===== config.mk =====
export PLATFORM = ihp-sg13g2
export DESIGN_NAME = param_reg_file_flat
export DESIGN_NICKNAME = d
export VERILOG_FILES = /design/src/rtl/param_reg_file_pkg.sv /design/src/rtl/param_reg_file_if.sv /design/src/rtl/reg_sweep_ctrl.sv /design/src/rtl/param_reg_file.sv /design/src/flat_wrapper.sv
export SDC_FILE = /design/constraint.sdc
export NUM_CORES = 1
export LEC_CHECK = 0
export BUFFER_PORTS_ARGS = -buffer_cell sg13g2_buf_2
export CAP_MARGIN = 20
export CORE_ASPECT_RATIO = 1.2
export CORE_UTILIZATION = 67
export CTS_CLUSTER_SIZE = 4
export DETAILED_ROUTE_END_ITERATION = 12
export PLACE_DENSITY_LB_ADDON = 0.3
export SETUP_SLACK_MARGIN = 0.4
export SLEW_MARGIN = 20
export SYNTH_ARGS = -nofsm -noshare
export SYNTH_HDL_FRONTEND = slang
export SYNTH_SLANG_ARGS = --single-unit

===== constraint.sdc =====
create_clock -name clk -period 5.1 [get_ports clk]
set_clock_uncertainty 0.05 [all_clocks]
set_input_delay 0.255 -clock clk [delete_from_list [all_inputs] [get_ports clk]]
set_output_delay 0.255 -clock clk [all_outputs]
set_load 0.01 [all_outputs]

===== src/rtl/param_reg_file_pkg.sv =====
// Shared types and default sizes for the parameterised register file.
package param_reg_file_pkg;

  localparam int unsigned DefaultWidth = 32;
  localparam int unsigned DefaultDepth = 32;

  typedef enum logic {
    StSweep,
    StRun
  } state_e;

endpackage


===== src/rtl/param_reg_file_if.sv =====
// Write/read port bundle of the register file; master drives requests, slave returns data.
interface param_reg_file_if
  import param_reg_file_pkg::*;
#(
  parameter int unsigned WIDTH  = DefaultWidth,
  parameter int unsigned ADDR_W = $clog2(DefaultDepth)
);

  logic              Clear;
  logic              RegWrite;
  logic [ADDR_W-1:0] WriteRegister;
  logic [WIDTH-1:0]  WriteData;
  logic [ADDR_W-1:0] ReadRegister1;
  logic [ADDR_W-1:0] ReadRegister2;
  logic [WIDTH-1:0]  ReadData1;
  logic [WIDTH-1:0]  ReadData2;
  logic              Ready;

  modport master (
    output Clear, RegWrite, WriteRegister, WriteData, ReadRegister1, ReadRegister2,
    input  ReadData1, ReadData2, Ready
  );

  modport slave (
    input  Clear, RegWrite, WriteRegister, WriteData, ReadRegister1, ReadRegister2,
    output ReadData1, ReadData2, Ready
  );

endinterface


===== src/rtl/reg_sweep_ctrl.sv =====
// Zeroing-sweep controller: walks every register index once after reset or Clear.
module reg_sweep_ctrl
  import param_reg_file_pkg::*;
#(
  parameter int unsigned DEPTH  = DefaultDepth,
  parameter int unsigned ADDR_W = $clog2(DefaultDepth)
) (
  input  logic              clk,
  input  logic              reset,
  input  logic              clear,
  output logic              ready,
  output logic              sweep_we,
  output logic [ADDR_W-1:0] sweep_addr
);

  localparam logic [ADDR_W-1:0] LastIdx = ADDR_W'(DEPTH - 1);

  state_e            state_q, state_d;
  logic [ADDR_W-1:0] idx_q, idx_d;

  always_ff @(posedge clk) begin
    if (reset) begin
      state_q <= StSweep;
      idx_q   <= '0;
    end else begin
      state_q <= state_d;
      idx_q   <= idx_d;
    end
  end

  always_comb begin
    state_d  = state_q;
    idx_d    = idx_q;
    sweep_we = 1'b0;
    unique case (state_q)
      StSweep: begin
        sweep_we = 1'b1;
        if (idx_q == LastIdx) begin
          state_d = StRun;
          idx_d   = '0;
        end else begin
          idx_d = idx_q + ADDR_W'(1);
        end
      end
      StRun: begin
        if (clear) begin
          state_d = StSweep;
          idx_d   = '0;
        end
      end
      default: state_d = StSweep;
    endcase
  end

  assign ready      = (state_q == StRun);
  assign sweep_addr = idx_q;

endmodule


===== src/rtl/param_reg_file.sv =====
// Register file with optional hardwired zero register, write-to-read bypass and sweep-clear.
module param_reg_file
  import param_reg_file_pkg::*;
#(
  parameter int unsigned WIDTH    = DefaultWidth,
  parameter int unsigned DEPTH    = DefaultDepth,
  parameter int unsigned ZERO_REG = 1,
  parameter int unsigned BYPASS   = 1
) (
  input logic             clk,
  input logic             reset,
  param_reg_file_if.slave bus
);

  localparam int unsigned       ADDR_W = $clog2(DEPTH);
  localparam logic [ADDR_W:0]   DepthW = (ADDR_W + 1)'(DEPTH);

  logic [WIDTH-1:0]  regs_q [DEPTH];
  logic              ready;
  logic              sweep_we;
  logic [ADDR_W-1:0] sweep_addr;
  logic              wr_legal;

  reg_sweep_ctrl #(
    .DEPTH  (DEPTH),
    .ADDR_W (ADDR_W)
  ) u_sweep (
    .clk        (clk),
    .reset      (reset),
    .clear      (bus.Clear),
    .ready      (ready),
    .sweep_we   (sweep_we),
    .sweep_addr (sweep_addr)
  );

  function automatic logic addr_writable(input logic [ADDR_W-1:0] addr);
    return ({1'b0, addr} < DepthW) && !((ZERO_REG != 0) && (addr == '0));
  endfunction

  // Clear in the same cycle as a write wins: the write is dropped.
  assign wr_legal = ready && bus.RegWrite && !bus.Clear && addr_writable(bus.WriteRegister);

  always_ff @(posedge clk) begin
    if (!reset) begin
      if (sweep_we) begin
        regs_q[sweep_addr] <= '0;
      end else if (wr_legal) begin
        regs_q[bus.WriteRegister] <= bus.WriteData;
      end
    end
  end

  function automatic logic [WIDTH-1:0] read_port(input logic [ADDR_W-1:0] addr);
    logic [WIDTH-1:0] data;
    data = '0;
    if (ready && addr_writable(addr)) begin
      if ((BYPASS != 0) && wr_legal && (bus.WriteRegister == addr)) begin
        data = bus.WriteData;
      end else begin
        data = regs_q[addr];
      end
    end
    return data;
  endfunction

  always_comb begin
    bus.ReadData1 = read_port(bus.ReadRegister1);
    bus.ReadData2 = read_port(bus.ReadRegister2);
  end

  assign bus.Ready = ready;

endmodule


===== src/flat_wrapper.sv =====
// flat-port wrapper written by rule: the top's interface ports become plain ports
module param_reg_file_flat import param_reg_file_pkg::*;
#(
  parameter int unsigned WIDTH    = DefaultWidth,
  parameter int unsigned DEPTH    = DefaultDepth,
  parameter int unsigned ZERO_REG = 1,
  parameter int unsigned BYPASS   = 1
)
  (clk, reset, bus_Clear, bus_RegWrite, bus_WriteRegister, bus_WriteData, bus_ReadRegister1, bus_ReadRegister2, bus_ReadData1, bus_ReadData2, bus_Ready);
  param_reg_file_if #(.WIDTH(WIDTH), .ADDR_W(5)) bus_i ();
  input logic clk;
  input logic reset;
  input wire logic [$bits(bus_i.Clear)-1:0] bus_Clear;
  input wire logic [$bits(bus_i.RegWrite)-1:0] bus_RegWrite;
  input wire logic [$bits(bus_i.WriteRegister)-1:0] bus_WriteRegister;
  input wire logic [$bits(bus_i.WriteData)-1:0] bus_WriteData;
  input wire logic [$bits(bus_i.ReadRegister1)-1:0] bus_ReadRegister1;
  input wire logic [$bits(bus_i.ReadRegister2)-1:0] bus_ReadRegister2;
  output wire logic [$bits(bus_i.ReadData1)-1:0] bus_ReadData1;
  output wire logic [$bits(bus_i.ReadData2)-1:0] bus_ReadData2;
  output wire logic [$bits(bus_i.Ready)-1:0] bus_Ready;
  assign bus_i.Clear = bus_Clear;
  assign bus_i.RegWrite = bus_RegWrite;
  assign bus_i.WriteRegister = bus_WriteRegister;
  assign bus_i.WriteData = bus_WriteData;
  assign bus_i.ReadRegister1 = bus_ReadRegister1;
  assign bus_i.ReadRegister2 = bus_ReadRegister2;
  assign bus_ReadData1 = bus_i.ReadData1;
  assign bus_ReadData2 = bus_i.ReadData2;
  assign bus_Ready = bus_i.Ready;
  param_reg_file #(.WIDTH(WIDTH), .DEPTH(DEPTH), .ZERO_REG(ZERO_REG), .BYPASS(BYPASS)) u_core (.clk(clk), .reset(reset), .bus(bus_i));
endmodule

==> Word-level counts from Yosys, hierarchy flattened <==
Memories as Yosys holds them, arrays and structs flattened.
Cells that the tools add are included.
{ "totals": {"memories": 1, "in_bits": 51, "regBits": 6, "elab_cells": 44, "out_inout_bits": 65, "ramBits": 1024} }
{ "classes": {"bitwise": 1, "eq_ne": 4, "reduce_logical": 15, "mux": 20, "add_sub_neg": 1} }
{ "mem_list": {"columns": ["name", "words", "word_bits", "rd", "rd_ports_with_merged_regs", "wr", "line", "rtl"], "rows": [
  ["u_core.regs_q", 32, 32, 2, 0, 1, "param_reg_file.sv:18", "logic [WIDTH-1:0] regs_q [DEPTH];"]
]} }
{ "ops": {"columns": ["cell", "count"], "rows": [
  ["32-bit two-way mux", 5],
  ["32-bit OR reduction", 1],
  ["5-bit logical NOT", 3],
  ["5-bit two-way mux", 3],
  ["5-bit equality test", 2],
  ["1-bit two-way mux", 10],
  ["5-bit case mux with 2 select lines", 1],
  ["1-bit logical AND", 7],
  ["5-bit by 1-bit adder with 5-bit output (second input constant)", 1],
  ["5-bit equality test (second input constant)", 1],
  ["1-bit logical NOT", 4],
  ["2-bit != test (second input constant)", 1],
  ["1-bit case mux with 2 select lines", 1],
  ["1-bit NOT", 1]
]} }

==> Logic depth before layout (Yosys ltp) <==
Gate-level depths: netlist of run 1.
{ "logic_depth": {"ltp_word": 9, "depth_mapped": 12, "mapped_depth_nobuf": 6} }

==> Cells and area by module <==
From an unflattened synthesis of run 1, not the netlist that was laid out.
{ "unflattened": {"cells_unflattened": 4474, "hier_area_um2": 109268.8} }
{ "modules_own_cells": {"columns": ["mod", "area_each_um2", "cells_per_inst", "seq_area_each_um2", "instances"], "rows": [
  ["param_reg_file", 108706.3, 4439, 50164.5, 1],
  ["reg_sweep_ctrl", 562.5, 35, 293.9, 1]
]} }

==> Least setup slack after synthesis of run 1 <==
Ideal clock, no wire load.
{ "synth_timing": {"kind": "in2out", "start": "input bus_ReadRegister1[2]", "end": "output bus_ReadData1[31]", "required_time_ns": 4.795, "arrival_time_ns": 1.477, "path_buffers": 4, "slack_ns": 3.318, "path_stages": 8, "cell_sequence": "buf_2 buf_2 buf_2 buf_4 mux4_1 mux4_1 o21ai_1 a21oi_1"} }
{ "synth_between": {"elab_chain_cells": 4, "elab_cells_between_ends": 8, "classes_between": "1 x eq/ne; 2 x mux; 4 x reduce/logical; 1 x memory"} }
{ "synth_lines": {"columns": ["item", "line", "rtl"], "rows": [
  ["start: declaration", "flat_wrapper.sv:17", "input wire logic [$bits(bus_i.ReadRegister1)-1:0] bus_ReadRegister1;"],
  ["parallel branches: the longest is 3 deep, another holds memory read 32 x 32 bit", null, null],
  ["32-bit two-way mux (*)", "param_reg_file.sv:56", "if (ready && addr_writable(addr)) begin"],
  ["end: declaration", "flat_wrapper.sv:19", "output wire logic [$bits(bus_i.ReadData1)-1:0] bus_ReadData1;"]
]} }
Mark *: on every way between the ends.

==> Final worst setup path of run 1 <==
{ "layout_timing": {"start": "input bus_ReadRegister2[2]", "end": "output bus_ReadData2[8]"} }
{ "layout_between": {"elab_chain_cells": 4, "elab_cells_between_ends": 8, "classes_between": "1 x eq/ne; 2 x mux; 4 x reduce/logical; 1 x memory"} }
{ "layout_lines": {"columns": ["item", "line", "rtl"], "rows": [
  ["start: declaration", "flat_wrapper.sv:18", "input wire logic [$bits(bus_i.ReadRegister2)-1:0] bus_ReadRegister2;"],
  ["parallel branches: the longest is 3 deep, another holds memory read 32 x 32 bit", null, null],
  ["32-bit two-way mux (*)", "param_reg_file.sv:56", null],
  ["end: declaration", "flat_wrapper.sv:20", "output wire logic [$bits(bus_i.ReadData2)-1:0] bus_ReadData2;"]
]} }
Marked as above.

==> results of run 1 <==
-- metal layers --
layer   routed length (µm)  vias to the layer above  GRT usage, %
Metal1                   -                    18515             -
Metal2              130000                    20664          44.6
Metal3              110000                     2662          26.6
Metal4               23800                       72          2.44
Metal5                 403                        -       0.00909
-- cells in the mapped netlist, drive strengths merged --
| cell | n | area [µm²] |
|---|---|---|
| and2 | 67 | 608 |
| nand2b | 79 | 717 |
| xor2 | 2 | 29.0 |
| inv | 29 | 158 |
| nand3b | 7 | 88.9 |
| mux4 | 532 | 20300 |
| a22oi | 26 | 282 |
| nor2 | 101 | 740 |
| or2 | 8 | 72.6 |
| mux2 | 1126 | 20400 |
| dfrbpq | 1030 | 50500 |
| nand3 | 51 | 463 |
| nand4 | 9 | 98.0 |
| nor4 | 8 | 87.1 |
| nor2b | 37 | 336 |
| a21oi | 70 | 646 |
| a21o | 5 | 63.5 |
| a221oi | 32 | 464 |
| tiehi | 1 | 7.26 |
| and3 | 3 | 38.1 |
| nor3 | 47 | 434 |
| nand2 | 56 | 406 |
| buf | 503 | 6900 |
| or3 | 1 | 12.7 |
| or4 | 2 | 29.0 |
| o21ai | 133 | 1210 |
| xnor2 | 8 | 116 |
-- path summary, 6_finish.rpt --
check                                  start                                         to  slack, ps  cells after the start
max                     bus_ReadRegister2[2]                           bus_ReadData2[8]       1650                     11
min                                    reset  u_core.u_sweep.sweep_addr[1]$_SDFFE_PP0P_        110                      4
max reg2reg  u_core.u_sweep.ready$_SDFF_PP0_             u_core.regs_q[9][22]$_DFFE_PP_       1980                      9
min reg2reg   u_core.regs_q[0][28]$_DFFE_PP_             u_core.regs_q[0][28]$_DFFE_PP_        240                      1
-- final cells by class --
type / count / area (µm²)
multi-input combinational: 2410 / 47600
timing repair buffer: 676 / 5180
clock inverter: 1 / 7.26
inverter: 29 / 158
tie: 1030 / 7480
clock buffer: 345 / 15600
sequential: 1030 / 50500
fill: 4613 / 29000
-- power groups by stage --
stage / Clock, mW / Combinational (mW) / Sequential, mW
floorplan: 0 / 0.806 / 11.0
global placement: 0 / 0.974 / 11.0
detailed placement: 0 / 0.979 / 11.0
CTS: 13.3 / 0.990 / 11.0
global route: 13.6 / 1.07 / 11.0
finish: 13.4 / 1.04 / 11.0
-- worst max-delay path: stages --
cell and delay (ps):
buf_2 110, buf_1 330, buf_1 400, buf_1 310, buf_1 310, buf_1 410, mux4_1 270, mux4_1 200
nor3_1 60, nor3_1 300, buf_2 180
-- flip-flops by register name, indices dropped and copies added (netlist names) --
register	flops
u_core.regs_q	1024
u_core.u_sweep.ready	1
u_core.u_sweep.sweep_addr	5
-- layout by cell type, fill, tap and decap left out, types with 2 or more instances in the layout --
master and count:
a21o_1 5, a21oi_1 68, a21oi_2 2, a221oi_1 32, a22oi_1 26, and2_1 67, and3_1 3, buf_1 532
buf_16 345, buf_2 142, dfrbpq_1 1030, inv_1 29, mux2_1 1123, mux2_2 3, mux4_1 532, nand2_1 56
nand2b_1 79, nand3_1 51, nand3b_1 7, nand4_1 9, nor2_1 99, nor2_2 2, nor2b_1 37, nor3_1 46
nor4_1 8, o21ai_1 133, or2_1 8, or4_1 2, tiehi 1030, xnor2_1 8, xor2_1 2
-- cells by family (layout without fill, tap and decap cells) --
group	count (synthesis)	after routing	share of synthesized area, %
buffers and inverters	532	1051	6.71
AO/OA/AOI/OAI	266	266	2.53
XOR/XNOR	10	10	0.138
other	1	1030	0.00690
multiplexers	1658	1658	38.7
AND/OR/NAND/NOR	476	476	3.93
flip-flops	1030	1030	48.0
-- repair_timing --
action                     4_1_cts  5_1_grt
setup endpoints to repair        0        0
hold endpoints to repair         2        0
hold buffers                     1        0
gates resized for setup          0        0
-- per-stage QoR --
stage	power [mW]	instances	hold slack (ps)	setup slack, ps
4_1_cts	25.2	5521	25.0	1740
3_3_place_gp	12.0	5174	225	1790
2_1_floorplan	11.8	5002	214	3320
5_1_grt	25.7	5521	38.9	1560
6_report	25.4	5521	110	1650
3_5_place_dp	12.0	5174	228	1770
==> results.cfg, run 1 <==
[hold_path]
min_path_type = primary input to flip-flop

[clocking]
clock_path_buffers = 4
cts_tree = done
clk_pin_slew_worst_paths_ps = 20
root_buffer = buf_16
cts_max_level = 6
postCtsSetupBuffers = 0
cts_sinks = 1030
numCtsBuffers = 339
clk_latency_ps = 420

[global_route]
grt_antenna_before_repair = 1
grt_max_degree = 17
overflow = 0
grt_use_total_pct = 17.9
grt_pass1_wl_um = 373000
grt_pass1_vias = 40690

[layout]
fin_nets = 5567
finalInstanceArea_um2 = 127000
area_delta_synth_final_pct = 20.3
n_antenna_cell = 0
drive_above_1_share_pct = 9.00
finalCoreUtilization_pct = 81.4

[timing]
worst_pin_slew_ps = 1000
rsz0062_at_grt = false
min_period_ps = 3450
slew_viol_final = 0
max_clock_freq_mhz = 290
setup_viol = 0
fanout_violations = 1
slew-limit-headroom_pct = 60.0
fin_tns_setup_ps = 0
period_share_pct = 67.6
hold_viol = 0

[job]
cap_violations = 0

[drt]
ant_nets = 0
wire_per_inst_um = 48.0
dr.first_iter.drc_count = 4220
totalWireLength_um = 265000
drc = 0
viasPerCell = 7.59
dr_total_vias = 41913
drt_first_pass_iters = 5

[floorplan]
die_h_um = 469
die_area_um2 = 186000
rows = 114
io-pin-count = 116
dieWidth_um = 397
tapCellCount = 0
start_util_pct = 67.6
core_area_um2 = 156000

[setup_path]
cp-end-kind = output pin
path_max_fanout = 8
crit_type = primary input to output pin
crit_required_ps = 4800
startpoint_type = primary input
crit_arrival_ps = 3140

[power]
clockPowerShare_pct = 52.7
p_leak_nw = 3000
power_frac_seq_pct = 43.2
powerDensity_nw_per_um2 = 201
swShare_pct = 16.0
internal_power_mw = 21.3
peakVddDrop_mv = 3.22
power.switching_mw = 4.06
p_comb_share_pct = 4.1

[place]
placed_area_um2 = 111000
hpwl_um = 182000
routabilityCongestion = 0.542
portBuffers = 115

[synth]
syn_area_per_cell_um2 = 26.5
synth.yosys.seq_area_share_pct = 48.0
synth_warnings = 1
syn_area_um2 = 105000
syn_inst = 3973
yosys_register_bits = 1030
yosysUniqueCellTypes = 35

[status]
violations = max-fanout violations
outcome = finished with violations
No activity file was read; power rests on OpenSTA's default activity.
==> inputs of run 2 (changes only) <==
--- a/config.mk
+++ b/config.mk
@@ -8,7 +8,7 @@
 export BUFFER_PORTS_ARGS = -buffer_cell sg13g2_buf_2
 export CAP_MARGIN = 20
 export CORE_ASPECT_RATIO = 1.2
-export CORE_UTILIZATION = 67
+export CORE_UTILIZATION = 63
 export CTS_CLUSTER_SIZE = 4
 export DETAILED_ROUTE_END_ITERATION = 12
 export PLACE_DENSITY_LB_ADDON = 0.3
==> constraint.sdc (replaced) <==
create_clock -name clk -period 3.2 [get_ports clk]
set_clock_uncertainty 0.05 [all_clocks]
set_input_delay 0.16 -clock clk [delete_from_list [all_inputs] [get_ports clk]]
set_output_delay 0.16 -clock clk [all_outputs]
set_load 0.01 [all_outputs]
==> run 2 against run 1 <==
  * The flow still finishes with violations (max-fanout violations)
  * Sequential power is 59% higher
  * First-iteration DRC count is 20% lower
  * Total power is 59% higher
  * Global-route usage is 0.95 points lower
  * Via count is 3.2% lower
  * Die area is 5.8% higher
  * Final cell count is 1.9% higher
  * Critical path type unchanged
  * Critical endpoint is now bus_ReadData2[14]
  * Largest cell class unchanged
==> results.cfg, run 2 (synthesized netlist as in run 1, its figures left out) <==
[setup_path]
path_max_fanout = 8
crit_required_ps = 2990
rrSetupSlack_ps = 530
cp-end-kind = output pin
timing.rr.start = u_core.u_sweep.ready$_SDFF_PP0_
crit_chain = dlygate4sd3_1 -> buf_2 -> nand3b_1 -> a21o_1 -> nor4_1 -> buf_2 -> buf_2 -> a221oi_1 -> a22oi_1 -> nor2b_1 -> buf_2
critPathMaxStageDelay_ps = 380
reg2reg_to = u_core.regs_q[29][3]$_DFFE_PP_
crit_slowest_cell = nor4_1
startpoint_type = primary input
crit_arrival_ps = 2580
path_common_cell = buf_2
crit_type = primary input to output pin
r2r_cells = 9

[place]
portBuffers = 115
hpwl_um = 188000
placed_area_um2 = 112000
routabilityCongestion = 0.522

[drt]
drc = 0
dr_total_vias = 40572
wl_metal4_um = 22500
viasPerCell = 7.21
ant_nets = 0
wire_per_inst_um = 47.1
totalWireLength_um = 265000
wl_metal2_um = 128000
metal3_length_um = 113000
drt_first_pass_iters = 5
dr.first_iter.drc_count = 3375

[global_route]
overflow = 0
grt_max_degree = 17
grt_antenna_before_repair = 1
grt_pass1_vias = 40495
grt_use_total_pct = 17.0
grt_pass1_wl_um = 372000

[floorplan]
start_util_pct = 63.3
io-pin-count = 116
core_area_um2 = 166000
tapCellCount = 0
rows = 118
dieWidth_um = 408
die_area_um2 = 197000
die_h_um = 483

[timing]
period_share_pct = 87.2
max_clock_freq_mhz = 358
rsz0062_at_grt = true
min_period_ps = 2790
worst_pin_slew_ps = 995
slew-limit-headroom_pct = 60.3
slew_viol_final = 0
fin_tns_setup_ps = 0
setup_viol = 0
hold_viol = 0
fanout_violations = 1

[layout]
n_antenna_cell = 0
largest_register_ffs = 1024
top_register = u_core.regs_q
drive_above_1_share_pct = 11.3
fillers = 5601
fin_nets = 5674
final_common_cell = mux2_1
final_cell_mix = mux2_1 (1123), dfrbpq_1 (1030), tiehi (1030)
finalInstanceArea_um2 = 128000
area_delta_synth_final_pct = 21.8

[hold_path]
hold_start = bus_WriteData[23]
holdPathStages = 3
worstHoldEndpoint = u_core.regs_q[30][23]$_DFFE_PP_
min_path_type = primary input to flip-flop

[status]
outcome = finished with violations
violations = max-fanout violations

[clocking]
clock_path_buffers = 4
clk_pin_slew_worst_paths_ps = 20
cts_sinks = 1030
cts_tree = done
cts_max_level = 6
root_buffer = buf_16
numCtsBuffers = 339
clk_latency_ps = 410

[power]
powerDensity_nw_per_um2 = 316
peakVddDrop_mv = 10.8
p_leak_nw = 3560

[job]
cap_violations = 0
[run 2: changes by cell type in the layout (fill, tap and decap cells not counted), moves of 11 or more]
cell,before,now
buf_4,1,32
buf_8,0,12
buf_2,142,233
dlygate4sd3_1,1,12
buf_1,532,494
[run 2: cell type report]
cell class              count  area [µm²]  area share, %
flip-flops and latches   1030       50500           39.4
multi-input cells        2410       47700           37.2
clock buffers             345       15600           12.2
tie cells                1030        7480           5.84
repair buffers            783        6640           5.19
inverters                  29         160          0.125
clock inverters             1        7.26        0.00567
[run 2: what timing repair did]
item | in CTS | in global routing
endpoints found under the hold margin | 23 | 1
setup endpoints to repair | 57 | 47
setup buffers | 7 | 9
pin swaps | 4 | 6
resized for setup | 6 | 12
hold buffers | 11 | 1
[run 2: routing by layer]
metal / share of wire, % / vias to the layer above / global-route usage (%)
Metal3: 43 / 2185 / 26.3
Metal2: 48 / 19587 / 40.3
Metal1: - / 18737 / -
Metal4: 8.5 / 63 / 2.64
Metal5: 0.38 / - / 0.127
[run 2: how the worst max path moves through the flow]
stage / start / end / slack (ps) / depth (start not counted)
after global placement: bus_ReadRegister2[0] / bus_ReadData2[21] / 20 / 11
final: bus_Clear / bus_ReadData2[14] / 410 / 11
after CTS: bus_ReadRegister2[2] / bus_ReadData2[21] / 240 / 10
after global routing: u_core.u_sweep.ready$_SDFF_PP0_ / bus_ReadData2[14] / 320 / 9
after floorplan: u_core.u_sweep.ready$_SDFF_PP0_ / u_core.regs_q[18][9]$_DFFE_PP_ / 1540 / 12
after detailed placement: bus_ReadRegister2[0] / bus_ReadData2[21] / 50 / 11
[run 2: through the flow]
stage / power (mW) / utilization [%] / hold WS (ps) / std cells / setup WS (ps)
floorplan: 18.9 / - / 214 / 5002 / 1540
finish: 40.4 / 77.1 / 94.9 / 5628 / 409
global placement: 19.2 / 67.4 / 224 / 5254 / 24.2
detailed placement: 19.2 / 67.4 / 229 / 5254 / 53.2
CTS: 40.2 / 77.0 / 11.5 / 5618 / 242
global route: 41.0 / 77.1 / 2.71 / 5628 / 319
[run 2: power by group]
part	internal, mW	switching, mW	total, mW
sequential	17.5	0.00499	17.5
clock	15.6	5.65	21.3
combinational	0.888	0.795	1.68
[run 2: critical path: cells and delay by family]
kind                   cells  cell delay [ps]
AO/OA/AOI/OAI              3              650
buffers and inverters      5             1070
AND/OR/NAND/NOR            3              680
